This design was run with a modified .lib file in place of the original IHP SG13G2 PDK's. Gate delays, capacitances and power were changed (see the excerpt below), so these are not the results of the original IHP SG13G2. The PDK's .lef, .gds and wire RC files are unchanged.

<file path="src/rtl/prog_loader_pkg.sv">
// Shared definitions for the program loader: state encoding, status bundle and
// the constants that size the loader datapath.
package prog_loader_pkg;

  localparam int IA_BITS                 = 8;
  localparam int PROG_LOADER_INSTR_WIDTH = 16;
  localparam int PROG_LOADER_COUNT_WIDTH = 16;

  typedef enum logic [2:0] {
    S_IDLE    = 3'd0,
    S_LEN_HI  = 3'd1,
    S_LEN_LO  = 3'd2,
    S_DATA_HI = 3'd3,
    S_DATA_LO = 3'd4,
    S_CHECK   = 3'd5,
    S_DONE    = 3'd6,
    S_ERROR   = 3'd7
  } loaderState_e;

  typedef struct packed {
    logic busy;
    logic done;
    logic error;
    logic coreRstn;
    logic rxReady;
  } loaderStatus_t;

  // Status flags are a pure function of the state they will accompany.
  function automatic loaderStatus_t statusFor(loaderState_e s);
    loaderStatus_t st;
    st = '0;
    case (s)
      S_LEN_HI, S_LEN_LO, S_DATA_HI, S_DATA_LO, S_CHECK: begin
        st.busy    = 1'b1;
        st.rxReady = 1'b1;
      end
      S_DONE: begin
        st.done     = 1'b1;
        st.coreRstn = 1'b1;
      end
      S_ERROR: st.error = 1'b1;
      default: ;
    endcase
    return st;
  endfunction

endpackage

</file>
<file path="src/rtl/prog_loader_checksum.sv">
// Running XOR over the received program bytes; cleared when a new load starts.
module ldr_checksum (
  input  logic       clk,
  input  logic       rstn,
  input  logic       clear,
  input  logic       byteEn,
  input  logic [7:0] data,
  output logic [7:0] sum
);

  always_ff @(posedge clk or negedge rstn) begin
    if (!rstn) begin
      sum <= 8'd0;
    end else if (clear) begin
      sum <= 8'd0;
    end else if (byteEn) begin
      sum <= sum ^ data;
    end
  end

endmodule

</file>
<file path="src/rtl/prog_loader.sv">
// Byte-stream program loader: receives count, 16-bit words and a checksum,
// writes the words into instruction memory and releases the core on success.
module prog_loader
  import prog_loader_pkg::*;
#(
  parameter int pc_width    = IA_BITS,
  parameter int instr_width = PROG_LOADER_INSTR_WIDTH
) (
  input  logic                   clk,
  input  logic                   rstn,
  input  logic                   start,
  input  logic [7:0]             rx_data,
  input  logic                   rx_valid,
  output logic                   rx_ready,
  output logic                   imem_we,
  output logic [pc_width-1:0]    imem_addr,
  output logic [instr_width-1:0] imem_wdata,
  output logic                   core_rstn,
  output logic                   busy,
  output logic                   done,
  output logic                   error,
  output loaderState_e           dbgState
);

  localparam logic [PROG_LOADER_COUNT_WIDTH:0] maxCount =
    (PROG_LOADER_COUNT_WIDTH+1)'(1) << pc_width;

  loaderState_e                       state;
  loaderState_e                       stateNext;
  loaderStatus_t                      status;
  logic [PROG_LOADER_COUNT_WIDTH-1:0] count;
  logic [PROG_LOADER_COUNT_WIDTH-1:0] index;
  logic [7:0]                         hiByte;
  logic [7:0]                         checksum;
  logic                               xfer;
  logic                               startTaken;
  logic                               idleLike;

  // Handshake: a byte moves only on a rising edge where rx_valid and rx_ready
  // are both high; rx_valid may drop at any time and simply stalls the loader.
  assign xfer       = rx_valid && rx_ready;
  assign idleLike   = (state == S_IDLE) || (state == S_DONE) || (state == S_ERROR);
  assign startTaken = start && idleLike;

  ldr_checksum uChecksum (
    .clk    (clk),
    .rstn   (rstn),
    .clear  (startTaken),
    .byteEn (xfer && (state != S_CHECK)),
    .data   (rx_data),
    .sum    (checksum)
  );

  always_comb begin
    stateNext = state;
    case (state)
      S_IDLE, S_DONE, S_ERROR: if (start) stateNext = S_LEN_HI;
      S_LEN_HI: if (xfer) stateNext = S_LEN_LO;
      S_LEN_LO: begin
        if (xfer) begin
          if ({1'b0, count[15:8], rx_data} > maxCount) stateNext = S_ERROR;
          else if ({count[15:8], rx_data} == 16'd0)     stateNext = S_CHECK;
          else                                          stateNext = S_DATA_HI;
        end
      end
      S_DATA_HI: if (xfer) stateNext = S_DATA_LO;
      S_DATA_LO: if (xfer) stateNext = ((index + 16'd1) == count) ? S_CHECK : S_DATA_HI;
      S_CHECK:   if (xfer) stateNext = (rx_data == checksum) ? S_DONE : S_ERROR;
      default:   stateNext = S_IDLE;
    endcase
  end

  always_ff @(posedge clk or negedge rstn) begin
    if (!rstn) begin
      state      <= S_IDLE;
      status     <= '0;
      imem_we    <= 1'b0;
      imem_addr  <= '0;
      imem_wdata <= '0;
      count      <= '0;
      index      <= '0;
      hiByte     <= 8'd0;
    end else begin
      state   <= stateNext;
      status  <= statusFor(stateNext);
      imem_we <= 1'b0;
      if (startTaken) begin
        count <= '0;
        index <= '0;
      end
      if (xfer) begin
        case (state)
          S_LEN_HI:  count[15:8] <= rx_data;
          S_LEN_LO:  count[7:0]  <= rx_data;
          S_DATA_HI: hiByte      <= rx_data;
          S_DATA_LO: begin
            imem_we    <= 1'b1;
            imem_addr  <= index[pc_width-1:0];
            imem_wdata <= {hiByte, rx_data};
            index      <= index + 16'd1;
          end
          default: ;
        endcase
      end
    end
  end

  assign rx_ready  = status.rxReady;
  assign busy      = status.busy;
  assign done      = status.done;
  assign error     = status.error;
  assign core_rstn = status.coreRstn;
  assign dbgState  = state;

endmodule
</file>
<file path="config.mk">
export PLATFORM = ihp-sg13g2
export DESIGN_NAME = prog_loader
export DESIGN_NICKNAME = d
export VERILOG_FILES = /design/src/rtl/prog_loader_pkg.sv /design/src/rtl/prog_loader_checksum.sv /design/src/rtl/prog_loader.sv
export SDC_FILE = /design/constraint.sdc
export NUM_CORES = 1
export LEC_CHECK = 0
export BUFFER_PORTS_ARGS = -buffer_cell sg13g2_buf_2
export CORE_MARGIN = 22
export CORE_UTILIZATION = 55
export CTS_BUF_LIST = sg13g2_buf_8
export DETAILED_ROUTE_END_ITERATION = 8
export LIB_FILES = /design/modified/sg13g2_stdcell_typ_1p20V_25C.lib
export PLACE_DENSITY = 0.75
export RECOVER_POWER = 100
export REMOVE_ABC_BUFFERS = 1
export SLEW_MARGIN = 20
export SYNTH_ARGS = -nofsm -noshare
export SYNTH_HDL_FRONTEND = slang
export SYNTH_SLANG_ARGS = --single-unit
</file>
<file path="constraint.sdc">
create_clock -name clk -period 3 [get_ports clk]
set_input_delay 0.6 -clock clk [delete_from_list [all_inputs] [get_ports clk]]
set_output_delay 0.6 -clock clk [all_outputs]
set_load 0.01 [all_outputs]
</file>
<file path="ihp-sg13g2_excerpts/config.mk">
# Some lines of ihp-sg13g2/config.mk
# The design's config.mk overrides what is set with ?=.
export DONT_USE_CELLS += \
sg13g2_lgcp_1 \
sg13g2_sighold \
sg13g2_slgcp_1 \
sg13g2_dfrbp_2
export CORE_MARGIN ?= 17.5
export PLACE_DENSITY ?= 0.65
export MIN_ROUTING_LAYER    ?= Metal2
export MAX_ROUTING_LAYER    ?= Metal5
</file>
<file path="ihp-sg13g2_excerpts/tech.lef">
# Some lines of ihp-sg13g2/lef/sg13g2_tech.lef
LAYER Metal2
  TYPE ROUTING ;
  DIRECTION VERTICAL ;
  PITCH 0.48 ;
  WIDTH 0.20 ;
END Metal2
LAYER Metal3
  TYPE ROUTING ;
  DIRECTION HORIZONTAL ;
  PITCH 0.42 ;
  WIDTH 0.20 ;
END Metal3
LAYER Metal4
  TYPE ROUTING ;
  DIRECTION VERTICAL ;
  PITCH 0.48 ;
  WIDTH 0.20 ;
END Metal4
LAYER Metal5
  TYPE ROUTING ;
  DIRECTION HORIZONTAL ;
  PITCH 0.42 ;
  WIDTH 0.20 ;
END Metal5
# Some lines of ihp-sg13g2/lef/sg13g2_stdcell.lef
SITE CoreSite
  CLASS CORE ;
  SIZE 0.48 BY 3.78 ;
END CoreSite
</file>
<file path="ihp-sg13g2_excerpts/setRC.tcl">
# Some lines of ihp-sg13g2/setRC.tcl
# kohm/um and pF/um, for estimates until the routed wires are extracted.
set_layer_rc -layer Metal2 -resistance 2.53519E-03 -capacitance 1.69121E-04
set_layer_rc -layer Metal3 -resistance 1.54329E-03 -capacitance 1.82832E-04
set_layer_rc -layer Metal4 -resistance 6.31424E-04 -capacitance 1.66454E-04
set_layer_rc -layer Metal5 -resistance 6.84051E-04 -capacitance 8.57431E-05
set_wire_rc -signal -resistance 2.07259E-03 -capacitance 1.73072E-04
set_wire_rc -clock -resistance 2.48603E-03 -capacitance 1.44812E-04
</file>
<file path="ihp-sg13g2_excerpts/modified/cells.lib">
/* modified .lib (not the original values) */
/* An excerpt, not the whole library; the values are the modified ones that the flow read. It holds,
   for a selection of cell families, the type with the most instances after synthesis of run 1. Some
   cells of the worst setup path after layout of run 1 are included. Some of that path's arcs have
   their delay table, with only the index points near the path's slews and loads. Of an arc's
   conditions, only those that set its delay on the path are kept. The other tables are samples, cut
   to their first index points. Everything else is left out. */
/* /design/modified/sg13g2_stdcell_typ_1p20V_25C.lib (modified) */
library (sg13g2_stdcell_typ_1p20V_25C) {
  delay_model : table_lookup;
  capacitive_load_unit (1,pf);
  leakage_power_unit : "1pW";
  time_unit : "1ns";
  voltage_unit : "1V";
  input_threshold_pct_fall : 50;
  input_threshold_pct_rise : 50;
  nom_voltage : 1.2;
  output_threshold_pct_fall : 50;
  output_threshold_pct_rise : 50;
  slew_lower_threshold_pct_fall : 20;
  slew_lower_threshold_pct_rise : 20;
  slew_upper_threshold_pct_fall : 80;
  slew_upper_threshold_pct_rise : 80;
  power_lut_template (POWER_7x7ds1) {
    variable_1 : input_transition_time;
    variable_2 : total_output_net_capacitance;
  }
  lu_table_template (TIMING_DELAY_7x7ds1) {
    variable_1 : input_net_transition;
    variable_2 : total_output_net_capacitance;
  }
  power_lut_template (passive_POWER_7x1ds1) {
    variable_1 : input_transition_time;
  }
  cell (sg13g2_a21o_1) {
    area : 12.7008;
    pin (X) {
      direction : "output";
      function : "((A1*A2)+B1)";
      max_capacitance : 0.3;
      timing () {
        related_pin : "A2";
        timing_sense : positive_unate;
        timing_type : combinational;
        when : "!B1";
        cell_fall (TIMING_DELAY_7x7ds1) {
          index_1 ("0.174, 0.3294");
          index_2 ("0.001, 0.0234, 0.039");
          values ( \
            "0.221116, 0.316896, 0.369334", \
            "0.267854, 0.368021, 0.421057" \
          );
        }
      }
    }
    pin (A1) {
      direction : "input";
      capacitance : 0.00277193;
    }
    pin (A2) {
      direction : "input";
      capacitance : 0.00286349;
    }
    pin (B1) {
      direction : "input";
      capacitance : 0.00268426;
    }
  }
  cell (sg13g2_a21oi_1) {
    area : 9.072;
    cell_leakage_power : 127.069;
    pin (Y) {
      direction : "output";
      function : "!((A1*A2)+B1)";
      max_capacitance : 0.3;
    }
    pin (A1) {
      direction : "input";
      capacitance : 0.0030742;
    }
    pin (A2) {
      direction : "input";
      capacitance : 0.00311048;
    }
    pin (B1) {
      direction : "input";
      capacitance : 0.00293586;
    }
  }
  cell (sg13g2_a22oi_1) {
    area : 10.8486;
    pin (Y) {
      direction : "output";
      function : "!((A1*A2)+(B1*B2))";
      max_capacitance : 0.3;
      timing () {
        related_pin : "B1";
        timing_sense : negative_unate;
        timing_type : combinational;
        when : "(A1 * !A2)";
        cell_rise (TIMING_DELAY_7x7ds1) {
          index_1 ("0.0186, 0.0966, 0.174");
          index_2 ("0.001, 0.0234");
          values ( \
            "0.0820976, 0.27257", \
            "0.126135, 0.324327", \
            "0.156172, 0.373873" \
          );
        }
      }
    }
    pin (A1) {
      direction : "input";
      capacitance : 0.00316568;
    }
    pin (A2) {
      direction : "input";
      capacitance : 0.0031576;
    }
    pin (B1) {
      direction : "input";
      capacitance : 0.00309863;
    }
    pin (B2) {
      direction : "input";
      capacitance : 0.0030757;
    }
  }
  cell (sg13g2_and3_1) {
    area : 12.7008;
    cell_leakage_power : 107.063;
    pin (X) {
      direction : "output";
      function : "(A*B*C)";
      max_capacitance : 0.3;
      timing () {
        related_pin : "A";
        timing_sense : positive_unate;
        timing_type : combinational;
        cell_rise (TIMING_DELAY_7x7ds1) {
          index_1 ("0.0186, 0.0966, 0.174");
          index_2 ("0.001, 0.0234, 0.039");
          values ( \
            "0.137548, 0.253227, 0.320491", \
            "0.186201, 0.302662, 0.370366", \
            "0.221619, 0.340428, 0.408166" \
          );
        }
      }
    }
    pin (A) {
      direction : "input";
      capacitance : 0.00365144;
    }
    pin (B) {
      direction : "input";
      capacitance : 0.00362075;
    }
    pin (C) {
      direction : "input";
      capacitance : 0.00363237;
    }
  }
  cell (sg13g2_buf_1) {
    area : 7.2576;
    cell_leakage_power : 135.69;
    pin (X) {
      direction : "output";
      function : "A";
      max_capacitance : 0.3;
      timing () {
        related_pin : "A";
        timing_sense : positive_unate;
        timing_type : combinational;
        cell_rise (TIMING_DELAY_7x7ds1) {
          index_1 ("0.0186, 0.0966, 0.174");
          index_2 ("0.001, 0.0234");
          values ( \
            "0.0839945, 0.194882", \
            "0.140227, 0.252195", \
            "0.175402, 0.288617" \
          );
        }
      }
    }
    pin (A) {
      direction : "input";
      capacitance : 0.00221812;
    }
  }
  cell (sg13g2_dfrbpq_1) {
    area : 48.9888;
    cell_leakage_power : 372.677;
    pin (Q) {
      direction : "output";
      function : "IQ";
      max_capacitance : 0.3;
      timing () {
        related_pin : "CLK";
        timing_sense : non_unate;
        timing_type : rising_edge;
        cell_rise (TIMING_DELAY_7x7ds1) {
          index_1 ("0.0186, 0.0966, 0.174");
          index_2 ("0.039, 0.0648");
          values ( \
            "0.33109, 0.420928", \
            "0.378918, 0.468307", \
            "0.410839, 0.500215" \
          );
        }
      }
    }
    pin (CLK) {
      direction : "input";
      capacitance : 0.0034344;
      internal_power () {
        rise_power (passive_POWER_7x1ds1) {
          index_1 ("0.0186, 0.0966, 0.174");
          values ( \
            "0.00839557, 0.00810198, 0.00812204" \
          );
        }
      }
    }
    pin (D) {
      direction : "input";
      capacitance : 0.00176033;
    }
    pin (RESET_B) {
      direction : "input";
      capacitance : 0.00630746;
    }
    ff (IQ,IQN) {
      clear : "RESET_B'";
      clocked_on : "CLK";
      next_state : "D";
    }
  }
  cell (sg13g2_inv_1) {
    area : 5.4432;
    cell_leakage_power : 49.1425;
    pin (Y) {
      direction : "output";
      function : "!(A)";
      max_capacitance : 0.3;
      timing () {
        related_pin : "A";
        timing_sense : negative_unate;
        timing_type : combinational;
        cell_rise (TIMING_DELAY_7x7ds1) {
          index_1 ("0.0186, 0.0966");
          index_2 ("0.001, 0.0234, 0.039");
          values ( \
            "0.0261172, 0.107819, 0.162734", \
            "0.0505884, 0.161771, 0.218874" \
          );
        }
      }
    }
    pin (A) {
      direction : "input";
      capacitance : 0.00372769;
    }
  }
  cell (sg13g2_mux2_1) {
    area : 18.144;
    cell_leakage_power : 221.705;
    pin (X) {
      direction : "output";
      function : "(!S*A0)+(S*A1)";
      max_capacitance : 0.3;
      internal_power () {
        related_pin : "S";
        rise_power (POWER_7x7ds1) {
          index_1 ("0.0186, 0.0966, 0.174");
          index_2 ("0.001, 0.0234");
          values ( \
            "0.0087137, 0.00907908", \
            "0.00862601, 0.00897286", \
            "0.00859606, 0.00887494" \
          );
        }
      }
    }
    pin (A0) {
      direction : "input";
      capacitance : 0.00300299;
    }
    pin (A1) {
      direction : "input";
      capacitance : 0.00311538;
    }
    pin (S) {
      direction : "input";
      capacitance : 0.00545433;
    }
  }
  cell (sg13g2_mux2_2) {
    area : 19.9584;
    pin (X) {
      direction : "output";
      function : "(!S*A0)+(S*A1)";
      max_capacitance : 0.6;
      timing () {
        related_pin : "S";
        timing_sense : negative_unate;
        timing_type : combinational;
        when : "(A0 * !A1)";
        cell_fall (TIMING_DELAY_7x7ds1) {
          index_1 ("0.3294, 0.6408");
          index_2 ("0.001, 0.0468");
          values ( \
            "0.328656, 0.433991", \
            "0.388587, 0.493723" \
          );
        }
      }
    }
    pin (A0) {
      direction : "input";
      capacitance : 0.00299385;
    }
    pin (A1) {
      direction : "input";
      capacitance : 0.00310529;
    }
    pin (S) {
      direction : "input";
      capacitance : 0.00544555;
    }
  }
  cell (sg13g2_nand2_1) {
    area : 7.2576;
    cell_leakage_power : 101.557;
    pin (Y) {
      direction : "output";
      function : "!(A*B)";
      max_capacitance : 0.3;
    }
    pin (A) {
      direction : "input";
      capacitance : 0.00314566;
    }
    pin (B) {
      direction : "input";
      capacitance : 0.00324615;
    }
  }
  cell (sg13g2_nand4_1) {
    area : 10.8864;
    pin (Y) {
      direction : "output";
      function : "!(A*B*C*D)";
      max_capacitance : 0.3;
      timing () {
        related_pin : "A";
        timing_sense : negative_unate;
        timing_type : combinational;
        cell_fall (TIMING_DELAY_7x7ds1) {
          index_1 ("0.0186, 0.0966, 0.174");
          index_2 ("0.001, 0.0234");
          values ( \
            "0.062285, 0.257469", \
            "0.0907793, 0.293756", \
            "0.110856, 0.329992" \
          );
        }
      }
      timing () {
        related_pin : "B";
        timing_sense : negative_unate;
        timing_type : combinational;
        cell_fall (TIMING_DELAY_7x7ds1) {
          index_1 ("0.174, 0.3294");
          index_2 ("0.001, 0.0234, 0.039");
          values ( \
            "0.125934, 0.339639, 0.474622", \
            "0.154963, 0.399843, 0.54046" \
          );
        }
      }
    }
    pin (A) {
      direction : "input";
      capacitance : 0.00312942;
    }
    pin (B) {
      direction : "input";
      capacitance : 0.00328127;
    }
    pin (C) {
      direction : "input";
      capacitance : 0.00330169;
    }
    pin (D) {
      direction : "input";
      capacitance : 0.00326928;
    }
  }
  cell (sg13g2_nor2_1) {
    area : 7.2576;
    cell_leakage_power : 62.1926;
    pin (Y) {
      direction : "output";
      function : "!(A+B)";
      max_capacitance : 0.3;
    }
    pin (A) {
      direction : "input";
      capacitance : 0.00453061;
    }
    pin (B) {
      direction : "input";
      capacitance : 0.0043494;
    }
  }
  cell (sg13g2_nor4_2) {
    area : 21.7728;
    pin (Y) {
      direction : "output";
      function : "!(A+B+C+D)";
      max_capacitance : 0.6;
      timing () {
        related_pin : "B";
        timing_sense : negative_unate;
        timing_type : combinational;
        cell_rise (TIMING_DELAY_7x7ds1) {
          index_1 ("0.3294, 0.6408");
          index_2 ("0.001, 0.0468");
          values ( \
            "0.217214, 0.596147", \
            "0.252077, 0.68713" \
          );
        }
      }
    }
    pin (A) {
      direction : "input";
      capacitance : 0.00858073;
    }
    pin (B) {
      direction : "input";
      capacitance : 0.00851857;
    }
    pin (C) {
      direction : "input";
      capacitance : 0.00845137;
    }
    pin (D) {
      direction : "input";
      capacitance : 0.00824562;
    }
  }
  cell (sg13g2_o21ai_1) {
    area : 9.072;
    cell_leakage_power : 181.095;
    pin (Y) {
      direction : "output";
      function : "!((A1+A2)*B1)";
      max_capacitance : 0.3;
      timing () {
        related_pin : "A1";
        timing_sense : negative_unate;
        timing_type : combinational;
        cell_rise (TIMING_DELAY_7x7ds1) {
          index_1 ("0.0186, 0.0966, 0.174");
          index_2 ("0.001, 0.0234, 0.039");
          values ( \
            "0.0815466, 0.272825, 0.4038", \
            "0.116325, 0.312359, 0.44368", \
            "0.138938, 0.346193, 0.477995" \
          );
        }
      }
      internal_power () {
        related_pin : "B1";
        rise_power (POWER_7x7ds1) {
          index_1 ("0.0186, 0.0966, 0.174");
          index_2 ("0.001, 0.0234, 0.039");
          values ( \
            "0.00134639, 0.00175468, 0.00174862", \
            "0.00122446, 0.00156704, 0.00159802", \
            "0.00134234, 0.00145203, 0.00156044" \
          );
        }
      }
    }
    pin (A1) {
      direction : "input";
      capacitance : 0.00431558;
    }
    pin (A2) {
      direction : "input";
      capacitance : 0.00427597;
    }
    pin (B1) {
      direction : "input";
      capacitance : 0.00410833;
    }
  }
  cell (sg13g2_or2_1) {
    area : 9.072;
    cell_leakage_power : 98.8097;
    pin (X) {
      direction : "output";
      function : "(A+B)";
      max_capacitance : 0.3;
      timing () {
        related_pin : "A";
        timing_sense : positive_unate;
        timing_type : combinational;
        cell_rise (TIMING_DELAY_7x7ds1) {
          index_1 ("0.0186, 0.0966, 0.174");
          index_2 ("0.001, 0.0234, 0.039");
          values ( \
            "0.105406, 0.228778, 0.309997", \
            "0.174902, 0.299252, 0.380571", \
            "0.219719, 0.345696, 0.426938" \
          );
        }
      }
    }
    pin (A) {
      direction : "input";
      capacitance : 0.00348094;
    }
    pin (B) {
      direction : "input";
      capacitance : 0.00323894;
    }
  }
  cell (sg13g2_xor2_1) {
    area : 14.5152;
    cell_leakage_power : 173.728;
    pin (X) {
      direction : "output";
      function : "(A^B)";
      max_capacitance : 0.3;
      timing () {
        related_pin : "A";
        timing_sense : non_unate;
        timing_type : combinational;
        cell_rise (TIMING_DELAY_7x7ds1) {
          index_1 ("0.0186, 0.0966, 0.174");
          index_2 ("0.001, 0.0234, 0.039");
          values ( \
            "0.0810422, 0.26312, 0.387826", \
            "0.120529, 0.308798, 0.433909", \
            "0.144693, 0.347249, 0.473408" \
          );
        }
      }
    }
    pin (A) {
      direction : "input";
      capacitance : 0.00706668;
    }
    pin (B) {
      direction : "input";
      capacitance : 0.0063168;
    }
  }
}
</file>
Results with the modified .lib:
* Yosys cells after proc, flatten, opt, wreduce, memory -nomap -nowiden
Index checks and enable logic that the tools add are counted.
Word-level totals: register bits 79, output and inout bits 33
Operators by class: bitwise gates (word level) 1, muxes and demuxes 25, $add $sub $neg 1, eq/ne operators 17, $lt $le $gt $ge 1, reductions and logical operators 12
Operators with widths (count):
- $mux 16 | 5
- $mux 8 | 4
- $mux 3 | 9
- $eq 3x3->1 const B | 8
- $pmux 3 s6 | 1
- $add 16x1->16 const B | 1
- $eq 16x16->1 | 1
- $gt 16x9->1 const B | 1
- $logic_not 16->1 | 1
- $eq 3x2->1 const B | 4
- $eq 8x8->1 | 1
- $xor 8x8->8 | 1
- $eq 3x1->1 const B | 2
- $mux 1 | 6
- $reduce_or 5->1 | 1
- $reduce_and 2->1 | 2
- $logic_and 1x1->1 | 3
- $logic_not 3->1 | 1
- $ne 3x3->1 const B | 1
- $reduce_or 3->1 | 1
- $logic_or 1x1->1 | 2
- $reduce_bool 2->1 | 1

* Depth between registers and ports, before layout
Gate-level depths: netlist of run 1.
depth after elaboration 8, mapped depth 9, mapped depth without buffers 7

* Cells and area by module
Synthesis of run 1 repeated with hierarchy kept, for this count alone.
Unflattened totals: cell total of the unflattened synthesis 425, area total of the unflattened synthesis 7674.5 um^2
Modules (own cells, without submodules):
- prog_loader | seq. area each 3478.2 um^2, cells each 383, area an instance 6858.0 um^2, times used 1
- ldr_checksum | seq. area each 391.9 um^2, cells each 42, area an instance 816.5 um^2, times used 1

* Least setup slack after synthesis of run 1
OpenSTA, ideal clock, no wires.
kind input to register, from input rx_data[6], to register status, in the netlist rx_ready, path slack 872 ps, arrival time 1970 ps, stages on the path 7, cells stage by stage buf_1 > nor4_1 > nand2_1 > xnor2_1 > a21oi_1 > o21ai_1 > mux2_1
On the way: cells in the longest elaborated chain, start to end 8, elaborated cells on any way between the ends 16, those cells by class order compare: 1; eq/ne: 6; mux: 7; reduce/logical: 2
RTL lines:
- start, declared | line prog_loader.sv:12 | input logic [7:0] rx_data,
- branches (longest 4 deep; another with $gt 16x9->1)
- $pmux 3 s6 (*) | line prog_loader.sv:56 | case (state)
- $eq 3x1->1 (tied with other cells) | line prog_loader_pkg.sv:32 | case (s)
- $reduce_or 5->1 (*) | line prog_loader_pkg.sv:32
- $mux 1 (*) | line prog_loader_pkg.sv:32
- end signal, assigned | line prog_loader.sv:85 | status <= statusFor(stateNext);
- end, declared | line prog_loader.sv:30 | loaderStatus_t status;
Every way passes the cells marked *. A chain may end at the register's enable or synchronous reset.

* Worst setup path after layout of run 1
from register index[5], to register state[1], in the netlist dbgState[1]
On the way: cells in the longest elaborated chain, start to end 5
RTL lines:
- start, declared | line prog_loader.sv:32 | logic [PROG_LOADER_COUNT_WIDTH-1:0] index;
- start signal, assigned | line prog_loader.sv:100 | index <= index + 16'd1;
- $add 16x1->16 | line prog_loader.sv:67 | S_DATA_LO: if (xfer) stateNext = ((index + 16'd1) == count) ? S_CHECK : S_DATA_HI;
- $eq 16x16->1 | line prog_loader.sv:67
- $mux 3 (2 in series) | line prog_loader.sv:67
- $pmux 3 s6 | line prog_loader.sv:56
- via stateNext[1] | line prog_loader.sv:29 | loaderState_e stateNext;
- end signal, assigned | line prog_loader.sv:84 | state <= stateNext;
- end, declared | line prog_loader.sv:28 | loaderState_e state;
The timed path passes the listed nets, and every way through them passes these cells.

* The excerpt's cells in the synthesized netlist of run 1
Instances and area:
- dfrbpq_1 | count 79, area of all instances 3870.1 um^2
- nand2_1 | count 55, area of all instances 399.2 um^2
- o21ai_1 | count 48, area of all instances 435.5 um^2
- mux2_1 | count 33, area of all instances 598.8 um^2
- xor2_1 | count 20, area of all instances 290.3 um^2
- nor2_1 | count 20, area of all instances 145.2 um^2
- a21oi_1 | count 19, area of all instances 172.4 um^2
- buf_1 | count 17, area of all instances 123.4 um^2
- inv_1 | count 9, area of all instances 49.0 um^2
- nand4_1 | count 7, area of all instances 76.2 um^2
- mux2_2 | count 4, area of all instances 79.8 um^2
- and3_1 | count 4, area of all instances 50.8 um^2
- a21o_1 | count 3, area of all instances 38.1 um^2
- a22oi_1 | count 3, area of all instances 32.5 um^2
- nor4_2 | count 2, area of all instances 43.5 um^2
- or2_1 | count 2, area of all instances 18.1 um^2
- other types (17) | count 101, area of all instances 1268.3 um^2
- all cells | count 426, area of all instances 7691.1 um^2

* Cell delays on the worst setup path of the routed design of run 1
Loads are pin plus wire capacitance. Wire resistance can move a delay away from a plain table lookup.
Launch: kind register to register, launch clock arrival 0.4106 ns
Arcs:
- dfrbpq_1 | timing arc CLK to Q, edge in and out rise to rise, input wire delay 0.0000 ns, slew at the input 0.0542 ns, fanout 7, load 0.0432 pF, arc delay 0.3671 ns, arrival at the output 0.7777 ns
- nand4_1 | timing arc B to Y, edge in and out rise to fall, input wire delay 0.0007 ns, slew at the input 0.2248 ns, fanout 4, load 0.0376 pF, arc delay 0.4830 ns, arrival at the output 1.2614 ns
- nor4_2 | timing arc B to Y, edge in and out fall to rise, input wire delay 0.0010 ns, slew at the input 0.4749 ns, fanout 6, load 0.0351 pF, arc delay 0.5348 ns, arrival at the output 1.7972 ns
- mux2_2 | timing arc S to X, edge in and out rise to fall, input wire delay 0.0006 ns, slew at the input 0.4712 ns, fanout 1, load 0.0042 pF, arc delay 0.3633 ns, arrival at the output 2.1611 ns
- a22oi_1 | timing arc B1 to Y, edge in and out fall to rise, input wire delay 0.0000 ns, slew at the input 0.0576 ns, fanout 1, load 0.0093 pF, arc delay 0.1763 ns, arrival at the output 2.3374 ns
- nand4_1 | timing arc A to Y, edge in and out rise to fall, input wire delay 0.0001 ns, slew at the input 0.1681 ns, fanout 2, load 0.0142 pF, arc delay 0.2380 ns, arrival at the output 2.5756 ns
- a21o_1 | timing arc A2 to X, edge in and out fall to fall, input wire delay 0.0003 ns, slew at the input 0.2169 ns, fanout 1, load 0.0034 pF, arc delay 0.2443 ns, arrival at the output 2.8202 ns
End of the path: arrival time 2.8202 ns, required time 3.2700 ns, path slack 0.4498 ns

Results with the modified .lib:
==> results of run 1 <==
[final timing paths]
path,end,slack (ns),cells past startpoint
hold reg to reg,imem_addr[1]$_DFFE_PN0P_,0.40,2
min in group asynchronous,hiByte[3]$_DFFE_PN0P_,0.86,2
hold / removal,imem_addr[1]$_DFFE_PN0P_,0.40,2
setup / recovery,dbgState[1]$_DFF_PN0_,0.45,6
setup reg to reg,dbgState[1]$_DFF_PN0_,0.45,6
max in group asynchronous,count[14]$_DFF_PN0_,1.36,3
[cells by family (layout without fill, tap and decap cells)]
logic type	count (synthesis)	count (layout)	share of synthesized area (%)
muxes	37	37	8.82
AOI/OAI and AO/OA	76	76	9.39
and+or+nand+nor	150	150	17.4
DFF	79	79	50.3
buffers and inverters	53	115	8.21
xor gates and xnor gates	31	31	5.85
[area by class of cell]
class                   count  area [um2]
fillers                   711        5660
flip-flops and latches     79        3870
multi-input cells         294        3190
repair buffers             88         657
clock buffers              17         401
inverters                   9        49.0
clock inverters             1        5.44
[state kept, by name, summed over array words and instances, names as in the netlist]
register / flops
imem_addr: 8
count: 16
imem_we: 1
dbgState: 3
core_rstn: 1
index: 16
uChecksum.sum: 8
imem_wdata: 16
error: 1
rx_ready: 1
hiByte: 8
[critical path: stages, from the launching register on]
cell	delay, ns
sg13g2_dfrbpq_1	0.37
sg13g2_nand4_1	0.48
sg13g2_nor4_2	0.53
sg13g2_mux2_2	0.36
sg13g2_a22oi_1	0.18
sg13g2_nand4_1	0.24
sg13g2_a21o_1	0.24
[metrics by stage]
step	hold WS [ns]	cells
floorplan	0.361	382
global placement	0.349	470
detailed placement	0.384	470
CTS	0.405	488
global route	0.424	488
finish	0.397	488
[routing by layer]
metal   vias up  GRT usage [%]  wire length (um)
Metal4        0              0               281
Metal5        -              0                 0
Metal2     1411           17.3              6960
Metal3       54           10.5              5510
Metal1     1642              -                 -
[layout by cell type (no fill, tap or decap), types with 3 or more instances in the layout]
master           count
sg13g2_a21oi_1      19
sg13g2_buf_8        17
sg13g2_buf_2        10
sg13g2_nor3_1        7
sg13g2_and4_1        3
sg13g2_xnor2_1      11
sg13g2_nand3_1      13
sg13g2_nand4_1       7
sg13g2_buf_1        78
sg13g2_a22oi_1       3
sg13g2_mux2_1       33
sg13g2_a221oi_1      3
sg13g2_nor4_1        8
sg13g2_nand2_1      55
sg13g2_and3_1        4
sg13g2_inv_1        10
sg13g2_nand3b_1      5
sg13g2_and2_1        4
sg13g2_o21ai_1      48
sg13g2_nor2b_1       5
sg13g2_a21o_1        3
sg13g2_dfrbpq_1     79
sg13g2_nor2_1       20
sg13g2_nand2b_1     12
sg13g2_xor2_1       20
sg13g2_mux2_2        4
[report_power, final]
group	switching [mW]	total, mW	internal [mW]
clock	0.294	0.796	0.502
combinational	0.456	0.852	0.396
sequential	0.162	1.58	1.42
total	0.911	3.23	2.32
==> flow_summary.json, run 1 <==
{
  "run_status": "finished with violations",
  "violations": "max-fanout violations",
  "netlist-cell-type-count": 33,
  "setup-violations-final": 0,
  "globalRouteOverflowTotal": 0,
  "post-place-ws_ns": 0.468,
  "leakage_nw": 357,
  "clock-sinks": 79,
  "yosys_warnings": 1,
  "antenna_found_initial": 0,
  "start_kind": "flop",
  "drt-initial-drc-count": 166,
  "critical_path.endpoint_type": "flop",
  "max_capacitance_violation_total": 0,
  "hold_class": "flop to flop",
  "rr_startpoint": "index[5]$_DFF_PN0_",
  "power_per_cell_area_nw_per_um2": 395,
  "postCtsResizedCells": 0,
  "drt_drc_violations_left": 0,
  "fmax_ghz": 0.392,
  "antenna-diode-count": 0,
  "areaGrowthSynthToFinish_pct": 6.25,
  "cts.clk_slew.worst_paths_ns": 0.06,
  "finalWorstSetupSlack_ns": 0.450,
  "routed_wl_um": 12700,
  "critical_path.max_fanout": 7,
  "post-synth-top-count-cell": "sg13g2_dfrbpq_1",
  "startpoint": "index[5]$_DFF_PN0_",
  "drv_fanout": 1,
  "grt_first_pass_wirelength_um": 20300,
  "postLayoutCoreUtil_pct": 59.1,
  "final.min_clock_period_ns": 2.55,
  "core-area_um2": 13800,
  "dieArea_um2": 26300,
  "cts-hold-fix-buffers": 0,
  "grt_util_all_layers_pct": 6.73,
  "ys_dominant_reg_cell": "sg13g2_dfrbpq_1",
  "totalNegativeSetupSlack_ns": 0,
  "layout-drive-gt1-share_pct": 7.17,
  "nets": 501,
  "cts_max_level": 4,
  "largest_net_degree_at_the_start_of_global_routing": 17,
  "rsz_0062_raised_after_global_routing": "no",
  "max_buffers_root_to_sink": 2,
  "timing.final.crit_share_pct": 85.0,
  "floorplan.rows": 31,
  "cts_buffers": 17,
  "cts_setup_buffers": 0,
  "worst_pin_slew_ns": 0.512,
  "floorplan.io_pins": 45,
  "route.vias.total": 3107,
  "worstSetupPathType": "flop to flop",
  "synth.ff_latch_count": 79,
  "avgRoutedWirePerCell_um": 26.1,
  "ir_worst_vdd_uv": 7470,
  "syn-cell-area_um2": 7690,
  "chipHeight_um": 162,
  "cts_tree": "built",
  "timing.hold.worst.start": "imem_addr[1]$_DFFE_PN0P_",
  "synth_sequential_area_ratio_pct": 50.3,
  "post_synthesis_cells": 426,
  "final_design_area_no_fill_um2": 8170,
  "finalMaxSlewViolations": 0,
  "netlist_top_cells_area": "sg13g2_dfrbpq_1 (50%), sg13g2_mux2_1 (7.8%), sg13g2_o21ai_1 (5.7%)",
  "crit_required_ns": 3.27,
  "dpl.hpwl_um": 9640,
  "clkLatencyLatePin_ns": 0.42,
  "die_width_um": 162,
  "synth_area_per_cell_um2": 18.1,
  "ant_nets": 0,
  "port_buffers": 44,
  "post_dp_cell_area_um2": 7830,
  "start_util_pct": 55.6,
  "ctsRootBufferMaster": "sg13g2_buf_8",
  "timing_hold_violations_final": 0,
  "p_total_mw": 3.23,
  "max_slew_margin_pct": 79.6,
  "dr.pass1.iters": 4,
  "finalClockSkew_ns": 0.00889,
  "gp_congestion": 0.505,
  "timing.critical_path.arrival_ns": 2.82,
  "viasPerCell": 6.37,
  "n_tap_cell": 0,
  "grt_pass1_vias": 3138,
  "post_synth_most_frequent_cells": "sg13g2_dfrbpq_1 (79), sg13g2_nand2_1 (55), sg13g2_o21ai_1 (48), sg13g2_mux2_1 (33)",
  "library_cell_with_the_largest_summed_area_after_synthesis": "sg13g2_dfrbpq_1",
  "synth_largest_type_area_fraction_pct": 50.3
}
Power figures use the tool's default switching activity.
==> inputs of run 2 (changes only) <==
- MAX_ROUTING_LAYER: default -> Metal4
Results with the modified .lib:
==> flow_summary.json, run 2 (synthesis results as in run 1) <==
{
  "ant_nets": 0,
  "areaGrowthSynthToFinish_pct": 6.25,
  "start_kind": "flop",
  "nets": 501,
  "max_capacitance_violation_total": 0,
  "finalMaxSlewViolations": 0,
  "cts-hold-fix-buffers": 0,
  "gp_congestion": 0.625,
  "max_buffers_root_to_sink": 2,
  "critical_path_cell_list": "nand4_1 > nor4_2 > mux2_2 > a22oi_1 > nand4_1 > a21o_1",
  "dpl.hpwl_um": 9640,
  "finalClockSkew_ns": 0.00883,
  "rsz_0062_raised_after_global_routing": "no",
  "p_total_mw": 3.23,
  "largest_net_degree_at_the_start_of_global_routing": 17,
  "dieArea_um2": 26300,
  "critical-path-top-cell-by-count": "sg13g2_nand4_1",
  "grt_first_pass_wirelength_um": 20300,
  "path_buf_inv": 0,
  "chipHeight_um": 162,
  "portion_of_total_power_attributed_to_combinational_logic_pct": 26.3,
  "leakage_nw": 357,
  "layout-drive-gt1-share_pct": 7.17,
  "ir_worst_vdd_uv": 7450,
  "postLayoutCoreUtil_pct": 59.1,
  "n_tap_cell": 0,
  "violations": "max-fanout violations",
  "cp_top_family": "simple AND/OR/NAND/NOR gates",
  "cts.clk_slew.worst_paths_ns": 0.06,
  "critical_path.max_fanout": 7,
  "floorplan.io_pins": 45,
  "fmax_ghz": 0.400,
  "dr.pass1.iters": 4,
  "power_frac_seq_pct": 49.0,
  "cpMaxStageDelayCell": "sg13g2_nor4_2",
  "filler_cell_count": 711,
  "routed_wl_um": 12700,
  "drv_fanout": 1,
  "port_buffers": 44,
  "wirelength_metal2_um": 6840,
  "grt_util_all_layers_pct": 9.38,
  "setup-violations-final": 0,
  "final_common_cell": "sg13g2_dfrbpq_1",
  "cts_buffers": 17,
  "dr_wl_metal4_um": 358,
  "p_sw_mw": 0.909,
  "cts_setup_buffers": 0,
  "drt-initial-drc-count": 162,
  "globalRouteOverflowTotal": 0,
  "power.share.switching_pct": 28.2,
  "grt_pass1_vias": 3153,
  "cts_tree": "built",
  "timing.critical_path.arrival_ns": 2.77,
  "core-area_um2": 13800,
  "most-common-layout-cells": "sg13g2_dfrbpq_1 (79), sg13g2_buf_1 (78), sg13g2_nand2_1 (55)",
  "hold_class": "flop to flop",
  "crit_required_ns": 3.27,
  "antenna-diode-count": 0,
  "worst_path_largest_cell_delay_ns": 0.53,
  "start_util_pct": 55.6,
  "power_per_cell_area_nw_per_um2": 395,
  "critical_path.endpoint_type": "flop",
  "final-seq-area_um2": 3870,
  "viasPerCell": 6.40,
  "avgRoutedWirePerCell_um": 26.0,
  "postCtsResizedCells": 0,
  "clock-sinks": 79,
  "final.min_clock_period_ns": 2.50,
  "timing_hold_violations_final": 0,
  "power.clock.fraction_pct": 24.7,
  "clkLatencyLatePin_ns": 0.41,
  "metal3RoutedLength_um": 5490,
  "max_slew_margin_pct": 79.8,
  "multiInputGateArea_um2": 3190,
  "reg.largest.list": "count (16), imem_wdata (16), index (16)",
  "die_width_um": 162,
  "timing.final.crit_share_pct": 83.4,
  "cts_max_level": 4,
  "post_dp_cell_area_um2": 7830,
  "worst_pin_slew_ns": 0.508,
  "power_report.internal_total_mw": 2.32,
  "final_design_area_no_fill_um2": 8170,
  "antenna_found_initial": 0,
  "run_status": "finished with violations",
  "floorplan.rows": 31,
  "drt_drc_violations_left": 0,
  "worstSetupPathType": "flop to flop",
  "ctsRootBufferMaster": "sg13g2_buf_8",
  "route.vias.total": 3123
}
-- run 2: cell counts in the layout (fill, tap and decap cells not counted) --
Identical to the previous run, type by type.
-- run 2: layout make-up --
cell class	count	share of cell area (%)
clock buffer	17	4.91
clock inverter	1	0.0666
inverter	9	0.599
timing repair buffer	88	8.04
sequential	79	47.4
multi-input combinational	294	39.0
-- run 2: worst paths after layout --
kind                       slack, ns                        to                     start  cells after the start
max in group asynchronous       1.38       core_rstn$_DFF_PN0_                      rstn                      3
setup / recovery                0.50     dbgState[1]$_DFF_PN0_        index[5]$_DFF_PN0_                      6
hold / removal                  0.40  imem_addr[1]$_DFFE_PN0P_  imem_addr[1]$_DFFE_PN0P_                      2
setup reg to reg                0.50     dbgState[1]$_DFF_PN0_        index[5]$_DFF_PN0_                      6
min in group asynchronous       0.85     hiByte[3]$_DFFE_PN0P_                      rstn                      2
hold reg to reg                 0.40  imem_addr[1]$_DFFE_PN0P_  imem_addr[1]$_DFFE_PN0P_                      2
-- run 2: power groups by stage --
stage | registers [mW] | logic, mW | clock network (mW)
after floorplan | 1.61 | 0.543 | 0
after global placement | 1.59 | 0.867 | 0
after detailed placement | 1.60 | 0.889 | 0
after CTS | 1.58 | 0.897 | 0.814
after global routing | 1.61 | 0.941 | 0.851
final | 1.58 | 0.850 | 0.796
-- run 2: worst register-to-register path, stage by stage, from the launching register on --
cell and delay, ns:
sg13g2_dfrbpq_1 0.36, sg13g2_nand4_1 0.46, sg13g2_nor4_2 0.53, sg13g2_mux2_2 0.36
sg13g2_a22oi_1 0.17, sg13g2_nand4_1 0.23, sg13g2_a21o_1 0.24
-- run 2: metrics by stage --
step | setup TNS [ns] | hold slack, ns | instances | worst slack, ns
after floorplan | -11.49 | 0.361 | 382 | -0.843
after global placement | 0 | 0.349 | 470 | 0.507
after detailed placement | 0 | 0.384 | 470 | 0.468
after CTS | 0 | 0.405 | 488 | 0.465
after global routing | 0 | 0.424 | 488 | 0.278
final | 0 | 0.398 | 488 | 0.499
-- run 2: layer usage --
layer	up-vias	track usage (%)	share of wire [%]
Metal5	-	-	0
Metal4	0	0	2.8
Metal3	64	10.4	43
Metal2	1417	17.4	54
Metal1	1642	-	-
